File: config.mk
export PLATFORM = ihp-sg13g2
export DESIGN_NAME = nor_mis_stim_gen
export DESIGN_NICKNAME = d
export VERILOG_FILES = /design/src/rtl/nor_mis_stim_gen.sv
export SDC_FILE = /design/constraint.sdc
export NUM_CORES = 1
export LEC_CHECK = 0
export ABC_AREA = 1
export BUFFER_PORTS_ARGS = -buffer_cell sg13g2_buf_2
export CAP_MARGIN = 20
export CORE_MARGIN = 30
export CORE_UTILIZATION = 60
export DETAILED_ROUTE_END_ITERATION = 7
export PLACE_DENSITY = 0.86
export SETUP_SLACK_MARGIN = 0.1
export SLEW_MARGIN = 20
export SYNTH_ARGS = -nofsm -noshare
export SYNTH_HDL_FRONTEND = slang
export SYNTH_SLANG_ARGS = --single-unit
File: constraint.sdc
create_clock -name clk -period 3.83 [get_ports clk]
set_input_delay 0.1915 -clock clk [delete_from_list [all_inputs] [get_ports clk]]
set_output_delay 0.1915 -clock clk [all_outputs]
set_load 0.01 [all_outputs]
File: src/rtl/nor_mis_stim_gen.sv
// Stimulus sequencer for the NOR multiple-input-switching delay chain:
// issues N rise/fall pairs on myinA1/myinA2 with a cycle-exact lead/lag skew.
module nor_mis_stim_gen #(
    parameter int CNT_W = 8,
    parameter int REP_W = 16
) (
    input  logic             clk,
    input  logic             rst_n,
    input  logic             start,
    input  logic             abort,
    input  logic             lead_sel,
    input  logic [CNT_W-1:0] skew_cyc,
    input  logic [CNT_W-1:0] hold_cyc,
    input  logic [REP_W-1:0] num_pairs,
    output logic             myinA1,
    output logic             myinA2,
    output logic             busy,
    output logic             done,
    output logic [REP_W-1:0] pair_cnt
);

    typedef enum logic [2:0] {
        IDLE, RISE_LEAD, LAG_HI, BOTH_HI, LAG_LO, BOTH_LO, FINISH
    } state_t;

    state_t           state;
    logic [CNT_W-1:0] cnt;
    logic             lead_lat;
    logic [CNT_W-1:0] s_lat;
    logic [CNT_W-1:0] h_lat;
    logic [REP_W-1:0] n_lat;
    logic             skew_zero;
    logic             last_pair;

    assign skew_zero = (s_lat == '0);
    assign last_pair = (pair_cnt == n_lat - REP_W'(1));

    always_ff @(posedge clk or negedge rst_n) begin
        if (!rst_n) begin
            state    <= IDLE;
            cnt      <= '0;
            lead_lat <= 1'b0;
            s_lat    <= '0;
            h_lat    <= '0;
            n_lat    <= '0;
            myinA1   <= 1'b0;
            myinA2   <= 1'b0;
            busy     <= 1'b0;
            done     <= 1'b0;
            pair_cnt <= '0;
        end else begin
            done <= 1'b0;
            if (state != IDLE && abort) begin
                state  <= IDLE;
                myinA1 <= 1'b0;
                myinA2 <= 1'b0;
                busy   <= 1'b0;
            end else begin
                case (state)
                    IDLE: begin
                        myinA1 <= 1'b0;
                        myinA2 <= 1'b0;
                        if (start) begin
                            lead_lat <= lead_sel;
                            s_lat    <= skew_cyc;
                            h_lat    <= hold_cyc;
                            n_lat    <= num_pairs;
                            pair_cnt <= '0;
                            if (num_pairs == '0) begin
                                done <= 1'b1;
                            end else begin
                                busy  <= 1'b1;
                                state <= RISE_LEAD;
                            end
                        end
                    end
                    // BOTH_LO expiry performs the rise itself so the pair period stays 2S+2H+2.
                    RISE_LEAD, BOTH_LO: begin
                        if (state == RISE_LEAD || cnt == '0) begin
                            if (lead_lat) myinA2 <= 1'b1;
                            else          myinA1 <= 1'b1;
                            if (skew_zero) begin
                                myinA1 <= 1'b1;
                                myinA2 <= 1'b1;
                                state  <= BOTH_HI;
                                cnt    <= h_lat;
                            end else begin
                                state <= LAG_HI;
                                cnt   <= s_lat - CNT_W'(1);
                            end
                        end else begin
                            cnt <= cnt - CNT_W'(1);
                        end
                    end
                    LAG_HI: begin
                        if (cnt == '0) begin
                            if (lead_lat) myinA1 <= 1'b1;
                            else          myinA2 <= 1'b1;
                            state <= BOTH_HI;
                            cnt   <= h_lat;
                        end else begin
                            cnt <= cnt - CNT_W'(1);
                        end
                    end
                    BOTH_HI: begin
                        if (cnt == '0) begin
                            if (lead_lat) myinA2 <= 1'b0;
                            else          myinA1 <= 1'b0;
                            if (skew_zero) begin
                                myinA1   <= 1'b0;
                                myinA2   <= 1'b0;
                                pair_cnt <= pair_cnt + REP_W'(1);
                                state    <= last_pair ? FINISH : BOTH_LO;
                                cnt      <= h_lat;
                            end else begin
                                state <= LAG_LO;
                                cnt   <= s_lat - CNT_W'(1);
                            end
                        end else begin
                            cnt <= cnt - CNT_W'(1);
                        end
                    end
                    LAG_LO: begin
                        if (cnt == '0) begin
                            if (lead_lat) myinA1 <= 1'b0;
                            else          myinA2 <= 1'b0;
                            pair_cnt <= pair_cnt + REP_W'(1);
                            state    <= last_pair ? FINISH : BOTH_LO;
                            cnt      <= h_lat;
                        end else begin
                            cnt <= cnt - CNT_W'(1);
                        end
                    end
                    FINISH: begin
                        done  <= 1'b1;
                        busy  <= 1'b0;
                        state <= IDLE;
                    end
                    default: begin
                        state <= IDLE;
                        busy  <= 1'b0;
                    end
                endcase
            end
        end
    end

endmodule

==> results of run 1 <==
-- layout make-up --
class / instances / area [sq um]
timing repair buffer: 80 / 682
fill: 527 / 3420
multi-input combinational: 336 / 3170
inverter: 67 / 370
clock buffer: 17 / 392
sequential: 64 / 3140
-- state kept, by name, indices dropped and copies added (netlist names) --
name / count
pair_cnt: 16
h_lat: 8
state: 3
done: 1
n_lat: 16
cnt: 8
myinA1: 1
myinA2: 1
lead_lat: 1
busy: 1
s_lat: 8
-- metal layers --
layer | up-vias | wire length [um] | GRT usage
Metal1 | 1795 | - | -
Metal2 | 1654 | 7660 | 0.189
Metal3 | 130 | 6000 | 0.103
Metal4 | 6 | 624 | 0
Metal5 | - | 38 | 0
-- worst max-delay path, cell delays in order, from the launching register on --
cell and delay (ns):
dfrbpq_1 0.21, nor2_1 0.08, nand2_1 0.11, nor2_1 0.10, inv_1 0.06, nor2_2 0.08, inv_1 0.05, nor2_2 0.06
nand2_1 0.09, nor2_2 0.09, buf_1 0.17, inv_2 0.08, a22oi_1 0.08, nand2_1 0.12, inv_2 0.09, buf_1 0.15
nand2b_1 0.09, a221oi_1 0.14
-- synthesized netlist by cell type, drive strengths merged --
library cell and number:
nand2 83, nor2 72, inv 67, dfrbpq 64, a21oi 51, nand3 24
o21ai 20, xnor2 18, mux2 14, buf 12, nand4 10, nor3 9
a22oi 8, a221oi 6, nand2b 5, nor4 5, a21o 3, nor2b 3
xor2 3, and2 1, and3 1
-- cells by family (layout without fill, tap and decap cells) --
family          count (synthesis)  in the layout  share of synthesized area
compound gates                 88             88                      0.126
buf+inv                        79            164                     0.0691
mux                            14             14                     0.0375
xor+xnor                       21             21                     0.0450
simple gates                  213            213                      0.259
flops                          64             64                      0.463
-- worst paths after layout --
| check | to | cells after the start | start |
|---|---|---|---|
| max | pair_cnt[2] | 17 | cnt[0] |
| min | done | 2 | abort |
| max reg2reg | pair_cnt[2] | 17 | cnt[0] |
| min reg2reg | busy | 2 | busy |
| max in group asynchronous | s_lat[6] | 5 | rst_n |
| min in group asynchronous | n_lat[11] | 1 | rst_n |
-- metrics by stage --
step / setup slack (ns) / util
after global placement: 2.02 / 0.659
after global routing: 1.68 / 0.694
after detailed placement: 1.90 / 0.659
after CTS: 1.88 / 0.694
after floorplan: 2.27 / -
final: 1.85 / 0.694
-- cells in the final DEF (no fill, tap or decap), drive strengths merged, types with 5 or more instances in the layout --
cell type  instances
a21oi             51
a221oi             6
a22oi              8
buf               97
dfrbpq            64
inv               67
mux2              14
nand2             83
nand2b             5
nand3             24
nand4             10
nor2              72
nor3               9
nor4               5
o21ai             20
xnor2             18
-- power groups by stage --
stage	sequential (mW)	combinational (mW)	clock (mW)
6_report	1.37	0.863	0.494
5_1_grt	1.39	0.961	0.521
3_5_place_dp	1.38	0.834	0
3_3_place_gp	1.37	0.797	0
4_1_cts	1.37	0.852	0.500
2_1_floorplan	1.34	0.637	0
==> impl_metrics.toml, run 1 <==
[global_route]
grt_pass1_vias = 3446
antenna_found_initial = 0
overflow = 0
grt_usage = 0.0706
grt_pass1_wl_um = 22600
grt_max_degree = 17

[sta]
post-route-min-period_ns = 1.98
rsz0062_at_grt = "no"
period_share = 0.517
fin_worst_skew_ns = 0.00511
max_slew_margin = 0.900
hold_viol = 0
worst_pin_slew_ns = 0.251
setup_violations = 0
finalSetupTns_ns = 0
holdWs_ns = 0.0413
max_freq_mhz = 505
drv_fanout = 1
slew_viol_final = 0

[final_layout]
design_area_sq_um = 7750
diodes = 0
final_cells = 564
drive_gt1_frac = 0.168
final_nets = 603
syn_to_final_growth_pct = 14.4

[clock_network]
hold_buffers = 0
cts_buffers = 17
cts_setup_buffers = 0
cts-root-buf = "buf_4"
post_cts_resized = 0
insertion_delay_ns = 0.33
clk_pin_slew_worst_paths_ns = 0.03
htree_levels = 4
cts_tree = "built"
clockBufferDepth = 2
cts.sinks = 64

[logic_synthesis]
synth_seq_cells = 64
yosysWarnings = 1
synth_cell_types = 27
avgSynthCellArea_sq_um = 14.1
synthesis.nets = 516
synth_top_area_cell = "dfrbpq_1"
syn_area_sq_um = 6780
synth_area_leaders = "dfrbpq_1 (46%), nand2_1 (8.6%), a21oi_1 (6.8%)"
synth_top_cell_area_share = 0.463
synthCells = 479
synth-seq-area-share = 0.463

[detailed_routing]
vias_per_cell = 6.36
postRouteAntennaNets = 0
drc_errors = 0
wire_per_inst_um = 25.4
vias = 3585
detail_route.iter0.violations = 319
drt_pass1_iterations = 4
routed_wirelength_um = 14300

[placement]
portBuffers = 56
place.gp.congestion = 0.564
placed_area_sq_um = 7360
dp.cells = 547
dpl.hpwl_um = 11100

[run_status]
violations = "fanout limit"
status = "finished with violations"

[floorplanning]
die_area_sq_um = 27600
chipHeight_um = 166
die_width_um = 166
core_area_sq_um = 11200
taps = 0
num_rows = 28
pin_count = 57
floorplan.initialDensity = 0.606

[power_and_ir_drop]
p_sw_frac = 0.304
p_switching_mw = 0.830
vdd_drop_max_uv = 3520
pwr-share-comb = 0.316
leakage_nw = 260
intPower_mw = 1.90
power_frac_seq = 0.503
power_mw = 2.73
p_per_area_nw_per_um2 = 352
pwr-share-clk = 0.181

[worst_setup_path]
r2r_setup_slack_ns = 1.85
critPathArrivalTime_ns = 2.16
setup.worst_path.start_class = "register"
worstSetupPathType = "register to register"
cp_data_required_time_ns = 4.01
path_max_fanout = 7
cp-end-kind = "register"

[min_path]
min_path_type = "primary input to register"

[flow_run]
drv_cap = 0
No activity file was read; power rests on OpenSTA's default activity.
==> run 2: changes to the inputs <==
--- a/config.mk
+++ b/config.mk
@@ -9,9 +9,9 @@
 export BUFFER_PORTS_ARGS = -buffer_cell sg13g2_buf_2
 export CAP_MARGIN = 20
 export CORE_MARGIN = 30
-export CORE_UTILIZATION = 60
+export CORE_UTILIZATION = 58
 export DETAILED_ROUTE_END_ITERATION = 7
-export PLACE_DENSITY = 0.86
+export PLACE_DENSITY = 0.83
 export SETUP_SLACK_MARGIN = 0.1
 export SLEW_MARGIN = 20
 export SYNTH_ARGS = -nofsm -noshare
==> constraint.sdc (replaced) <==
create_clock -name clk -period 1.88 [get_ports clk]
set_input_delay 0.094 -clock clk [delete_from_list [all_inputs] [get_ports clk]]
set_output_delay 0.094 -clock clk [all_outputs]
set_load 0.01 [all_outputs]
==> run 2 against run 1 <==
Against the previous run:
- the flow still finishes with violations (fanout limit)
- critical path depth is 2 lower
- final cell count is 12% higher
- clock skew is 0.0019 ns lower
- via count is 8.7% higher
- hold slack better by 0.080 ns
- clock-buffer cell count stayed put
- setup slack worse by 1.7 ns
- power is 110% higher
- first-iteration DRC count is 17% lower
- highest routed layer is now Metal4
- largest cell class unchanged
==> impl_metrics.toml, run 2 (synthesized netlist as in run 1, its figures left out) <==
[run_status]
status = "finished with violations"
violations = "fanout limit"

[detailed_routing]
drc_errors = 0
vias_per_cell = 6.15
postRouteAntennaNets = 0
vias = 3896
wire_per_inst_um = 24.7
metal3_wirelength_um = 6400
metal2_length_um = 8170
detail_route.iter0.violations = 264
routed_wirelength_um = 15700
wl_metal4_um = 1090
drt_pass1_iterations = 4

[sta]
max_slew_margin = 0.884
post-route-min-period_ns = 1.75
slew_viol_final = 0
drv_fanout = 1
fin_worst_skew_ns = 0.00324
holdWs_ns = 0.121
setup_violations = 0
max_freq_mhz = 573
rsz0062_at_grt = "yes"
worst_pin_slew_ns = 0.291
hold_viol = 0
period_share = 0.929

[final_layout]
final_common_cell = "nand2_1"
multi_input_area_sq_um = 3260
syn_to_final_growth_pct = 28.6
regArea_sq_um = 3140
diodes = 0
fill_cells = 450
final_nets = 673
design_area_sq_um = 8720
largestRegisters = "n_lat x16, pair_cnt x16"
fin_util = 0.766
final_cells = 634
layout_common_cells = "nand2_1 (66), inv_1 (62), buf_2 (61)"
drive_gt1_frac = 0.208

[clock_network]
cts-root-buf = "buf_4"
insertion_delay_ns = 0.33
htree_levels = 4
clockBufferDepth = 2
cts_tree = "built"
cts_buffers = 17
clk_pin_slew_worst_paths_ns = 0.03
cts.sinks = 64

[floorplanning]
die_width_um = 168
chipHeight_um = 168
core_area_sq_um = 11400
floorplan.initialDensity = 0.596
die_area_sq_um = 28300
pin_count = 57
num_rows = 28
taps = 0

[power_and_ir_drop]
leakage_nw = 242
vdd_drop_max_uv = 6560
p_per_area_nw_per_um2 = 663

[placement]
dpl.hpwl_um = 11100
portBuffers = 56
placed_area_sq_um = 7450
place.gp.congestion = 0.544
dp.cells = 559

[worst_setup_path]
r2r_setup_slack_ns = 0.13
crit_path_start = "n_lat[1]"
worstReg2RegEnd = "state[1]"
worst-path-buf-inv = 3
cp_cell_sequence = "nor2_2, nand4_1, buf_2, nor3_2, nand4_1, buf_4, nor3_2, nand3_1, buf_4, nor2_2, nor2_2, nand2b_1, nor2_2, nand4_1, a21oi_1"
r2r-start = "n_lat[1]"
cp-end-kind = "register"
crit_path_frequent_cell = "nor2_2"
crit_path_end = "state[1]"
cpPeakStageDelay_ns = 0.20
worst_path_max_delay_cell = "dfrbpq_2"
worstSetupPathType = "register to register"
path_max_fanout = 4
cp_data_required_time_ns = 2.09
path_depth = 15
critPathArrivalTime_ns = 1.96
setup.worst_path.start_class = "register"
critPathTopFamily = "simple AND/OR/NAND/NOR gates"
reg2reg_depth = 15

[global_route]
antenna_found_initial = 0
grt_usage = 0.0744
grt_max_degree = 17
grt_pass1_vias = 3709
overflow = 0
grt_pass1_wl_um = 24200

[min_path]
worstHoldPathCells = 4
min_path_type = "primary input to register"

[flow_run]
drv_cap = 0
-- run 2: changes by cell type in the layout (fill, tap and decap cells not counted), moves of 2 or more --
cell           previous run  this run
buf_4                     1         3
nand2_2                   3        17
dlygate4sd3_1             0        35
buf_2                    56        61
nand2_1                  80        66
inv_2                     3         5
nor2_1                   58        53
dfrbpq_2                  0         5
nor2_2                   14        19
inv_1                    64        62
buf_1                    24        51
dfrbpq_1                 64        59
-- run 2: per-layer routing --
layer   track usage  vias up  share of wire
Metal2        0.193     1745           0.52
Metal4      0.00173        0          0.070
Metal1            -     1943              -
Metal5            0        -              0
Metal3        0.112      208           0.41
-- run 2: cell type report --
class	count	share of cell area
Multi-Input combinational cell	336	0.374
Sequential cell	64	0.361
Timing Repair Buffer	150	0.178
Clock buffer	17	0.0450
Inverter	67	0.0429
-- run 2: what timing repair did --
item,4_1_cts,5_1_grt
setup buffers,4,19
hold endpoints to repair,36,0
hold buffers,35,0
setup endpoints to repair,11,27
pin swaps,3,17
gates resized for setup,4,29
-- run 2: metrics by stage --
step | TNS [ns] | worst slack, ns | total power, mW
after global routing | -0.0335 | -0.0335 | 6.08
after global placement | 0 | 0.165 | 4.45
after CTS | 0 | 0.101 | 5.61
after floorplan | 0 | 0.315 | 4.02
final | 0 | 0.133 | 5.78
after detailed placement | 0 | 0.0317 | 4.54
-- run 2: worst min path at each step --
| stage | end | start |
|---|---|---|
| after CTS | busy | start |
| after global placement | s_lat[7] | skew_cyc[7] |
| final | busy | start |
| after global routing | busy | start |
| after floorplan | done | abort |
| after detailed placement | lead_lat | lead_sel |
-- run 2: power by group --
group	switching (mW)	internal (mW)	total, mW
clock	0.370	0.640	1.01
combinational	1.15	0.817	1.96
sequential	0.256	2.55	2.80
total	1.77	4.00	5.78
-- run 2: worst min-delay path, delay by kind of cell --
kind	cells	cell delay [ns]
AND/OR/NAND/NOR	1	0.05
AO/OA/AOI/OAI	2	0.20
buffers and inverters	1	0.07
==> run 3: changes to the inputs <==
--- a/config.mk
+++ b/config.mk
@@ -10,8 +10,9 @@
 export CAP_MARGIN = 20
 export CORE_MARGIN = 30
 export CORE_UTILIZATION = 58
+export CTS_BUF_LIST = sg13g2_buf_8 sg13g2_buf_16
 export DETAILED_ROUTE_END_ITERATION = 7
-export PLACE_DENSITY = 0.83
+export PLACE_DENSITY = 0.87
 export SETUP_SLACK_MARGIN = 0.1
 export SLEW_MARGIN = 20
 export SYNTH_ARGS = -nofsm -noshare
==> run 3 against run 2 <==
Against the previous run:
- via count up 18%
- maximum frequency shrank 11%
- utilization grew 3.5 points
- die area is the same
- largest power group unchanged
- sequential share of layout area down 1.6 points
- hold slack got worse by 0.093 ns
- the run ends with fanout limit, setup timing unresolved
- wire length increased by 35%
- combinational power is 9% higher
- sequential power is 3% higher
- power up 18%
- non-clock buffer count increased by 5
- cell area up 4.6%
==> impl_metrics.toml, run 3 (synthesized netlist as in run 1, its figures left out) <==
[global_route]
use_metal4 = 0.00914
grt_pass1_vias = 3891
grt_usage = 0.0870
gr-usage-metal2 = 0.240
top_usage_layer = "Metal2"
grt_pass1_wl_um = 27700
overflow = 0
antenna_found_initial = 0
grt_max_degree = 17
use_metal3 = 0.115

[detailed_routing]
vias = 4596
wire_per_inst_um = 33.1
vias_per_cell = 7.19
postRouteAntennaNets = 0
drc_errors = 0
routed_wirelength_um = 21100
drt_pass1_iterations = 4
detail_route.iter0.violations = 535

[worst_setup_path]
cp-end-kind = "register"
setup.worst_path.start_class = "register"
path_max_fanout = 4
cp_data_required_time_ns = 2.05
critPathArrivalTime_ns = 2.14
worstSetupPathType = "register to register"

[floorplanning]
taps = 0
floorplan.initialDensity = 0.596
chipHeight_um = 168
pin_count = 57
die_area_sq_um = 28300
num_rows = 28
core_area_sq_um = 11400
die_width_um = 168

[placement]
portBuffers = 56
dp.cells = 554
place.gp.congestion = 0.528
placed_area_sq_um = 7420
place_ws_ns = 0.00575
dpl.hpwl_um = 11400

[clock_network]
clk_pin_slew_worst_paths_ns = 0.03
htree_levels = 4
cts_tree = "built"
cts-root-buf = "buf_8"
cts_buffers = 17
cts.sinks = 64
clockBufferDepth = 2
insertion_delay_ns = 0.29

[sta]
period_share = 1.05
setup_violations = 2
fin_ws_ns = -0.0914
slew_viol_final = 0
max_freq_mhz = 507
worst_pin_slew_ns = 0.315
drv_fanout = 1
fin_worst_skew_ns = 0.00767
rsz0062_at_grt = "yes"
hold_viol = 0
max_slew_margin = 0.874
post-route-min-period_ns = 1.97

[final_layout]
fill_cells = 368
fin_util = 0.801
drive_gt1_frac = 0.232
regArea_sq_um = 3150
largestRegisters = "n_lat x16, pair_cnt x16"
final_nets = 678
diodes = 0
design_area_sq_um = 9120
final_common_cell = "nand2_1"
syn_to_final_growth_pct = 34.6
multi_input_area_sq_um = 3290
final_cells = 639
layout_common_cells = "nand2_1 (64), buf_2 (62), buf_1 (59)"

[power_and_ir_drop]
p_per_area_nw_per_um2 = 745
leakage_nw = 235
vdd_drop_max_uv = 5820

[flow_run]
drv_cap = 0

[run_status]
status = "finished with violations"
violations = "fanout limit, setup timing"

[min_path]
min_path_type = "primary input to register"
-- run 3: worst paths after layout --
kind                       depth (start not counted)    startpoint  slack, ns        end
max in group asynchronous                          4         rst_n       1.22   s_lat[1]
setup / recovery                                  17      n_lat[2]      -0.09   state[1]
min in group asynchronous                          1         rst_n       0.04  n_lat[11]
setup reg to reg                                  17      n_lat[2]      -0.09   state[1]
hold / removal                                     2  num_pairs[1]       0.03   n_lat[1]
hold reg to reg                                    2        cnt[4]       0.31     cnt[4]
-- run 3: per-stage QoR --
stage	hold WS (ns)	setup TNS (ns)	power, mW
floorplan	0.173	0	4.02
global placement	0.269	0	4.43
detailed placement	0.269	0	4.53
CTS	0.000759	0	6.39
global route	0.0130	-0.432	7.04
finish	0.0279	-0.162	6.79
-- run 3: cell type report --
type,instances,area share
Clock buffer,17,0.0822
Inverter,67,0.0424
Multi-Input combinational cell,336,0.361
Sequential cell,64,0.345
Timing Repair Buffer,155,0.169
-- run 3: layer usage --
metal	vias up	wire length, um
Metal5	-	33
Metal4	6	3630
Metal3	493	7760
Metal2	2143	9710
Metal1	1954	-
-- run 3: critical path, cell delays in order, from the launching register on --
cell,delay (ns)
dfrbpq_1,0.18
inv_1,0.05
buf_1,0.11
nand3_1,0.15
buf_1,0.15
nand2_1,0.08
nand2_1,0.07
xnor2_1,0.10
nand2_1,0.10
nor2_1,0.09
nand2_1,0.12
nor2_2,0.10
nand3_1,0.12
nor2b_1,0.09
nand3_1,0.10
nor2_2,0.06
nand4_1,0.09
a21oi_1,0.08
-- run 3: power breakdown --
| group | internal [mW] | switching [mW] |
|---|---|---|
| Sequential | 2.56 | 0.315 |
| Clock | 1.27 | 0.509 |
| Combinational | 0.815 | 1.33 |
-- run 3: timing repair --
action	in CTS	in global routing
cloned	0	0
pin swaps	3	29
resized for setup	6	45
hold endpoints to repair	30	1
setup endpoints to repair	6	27
hold buffers	30	1
setup buffers	3	34
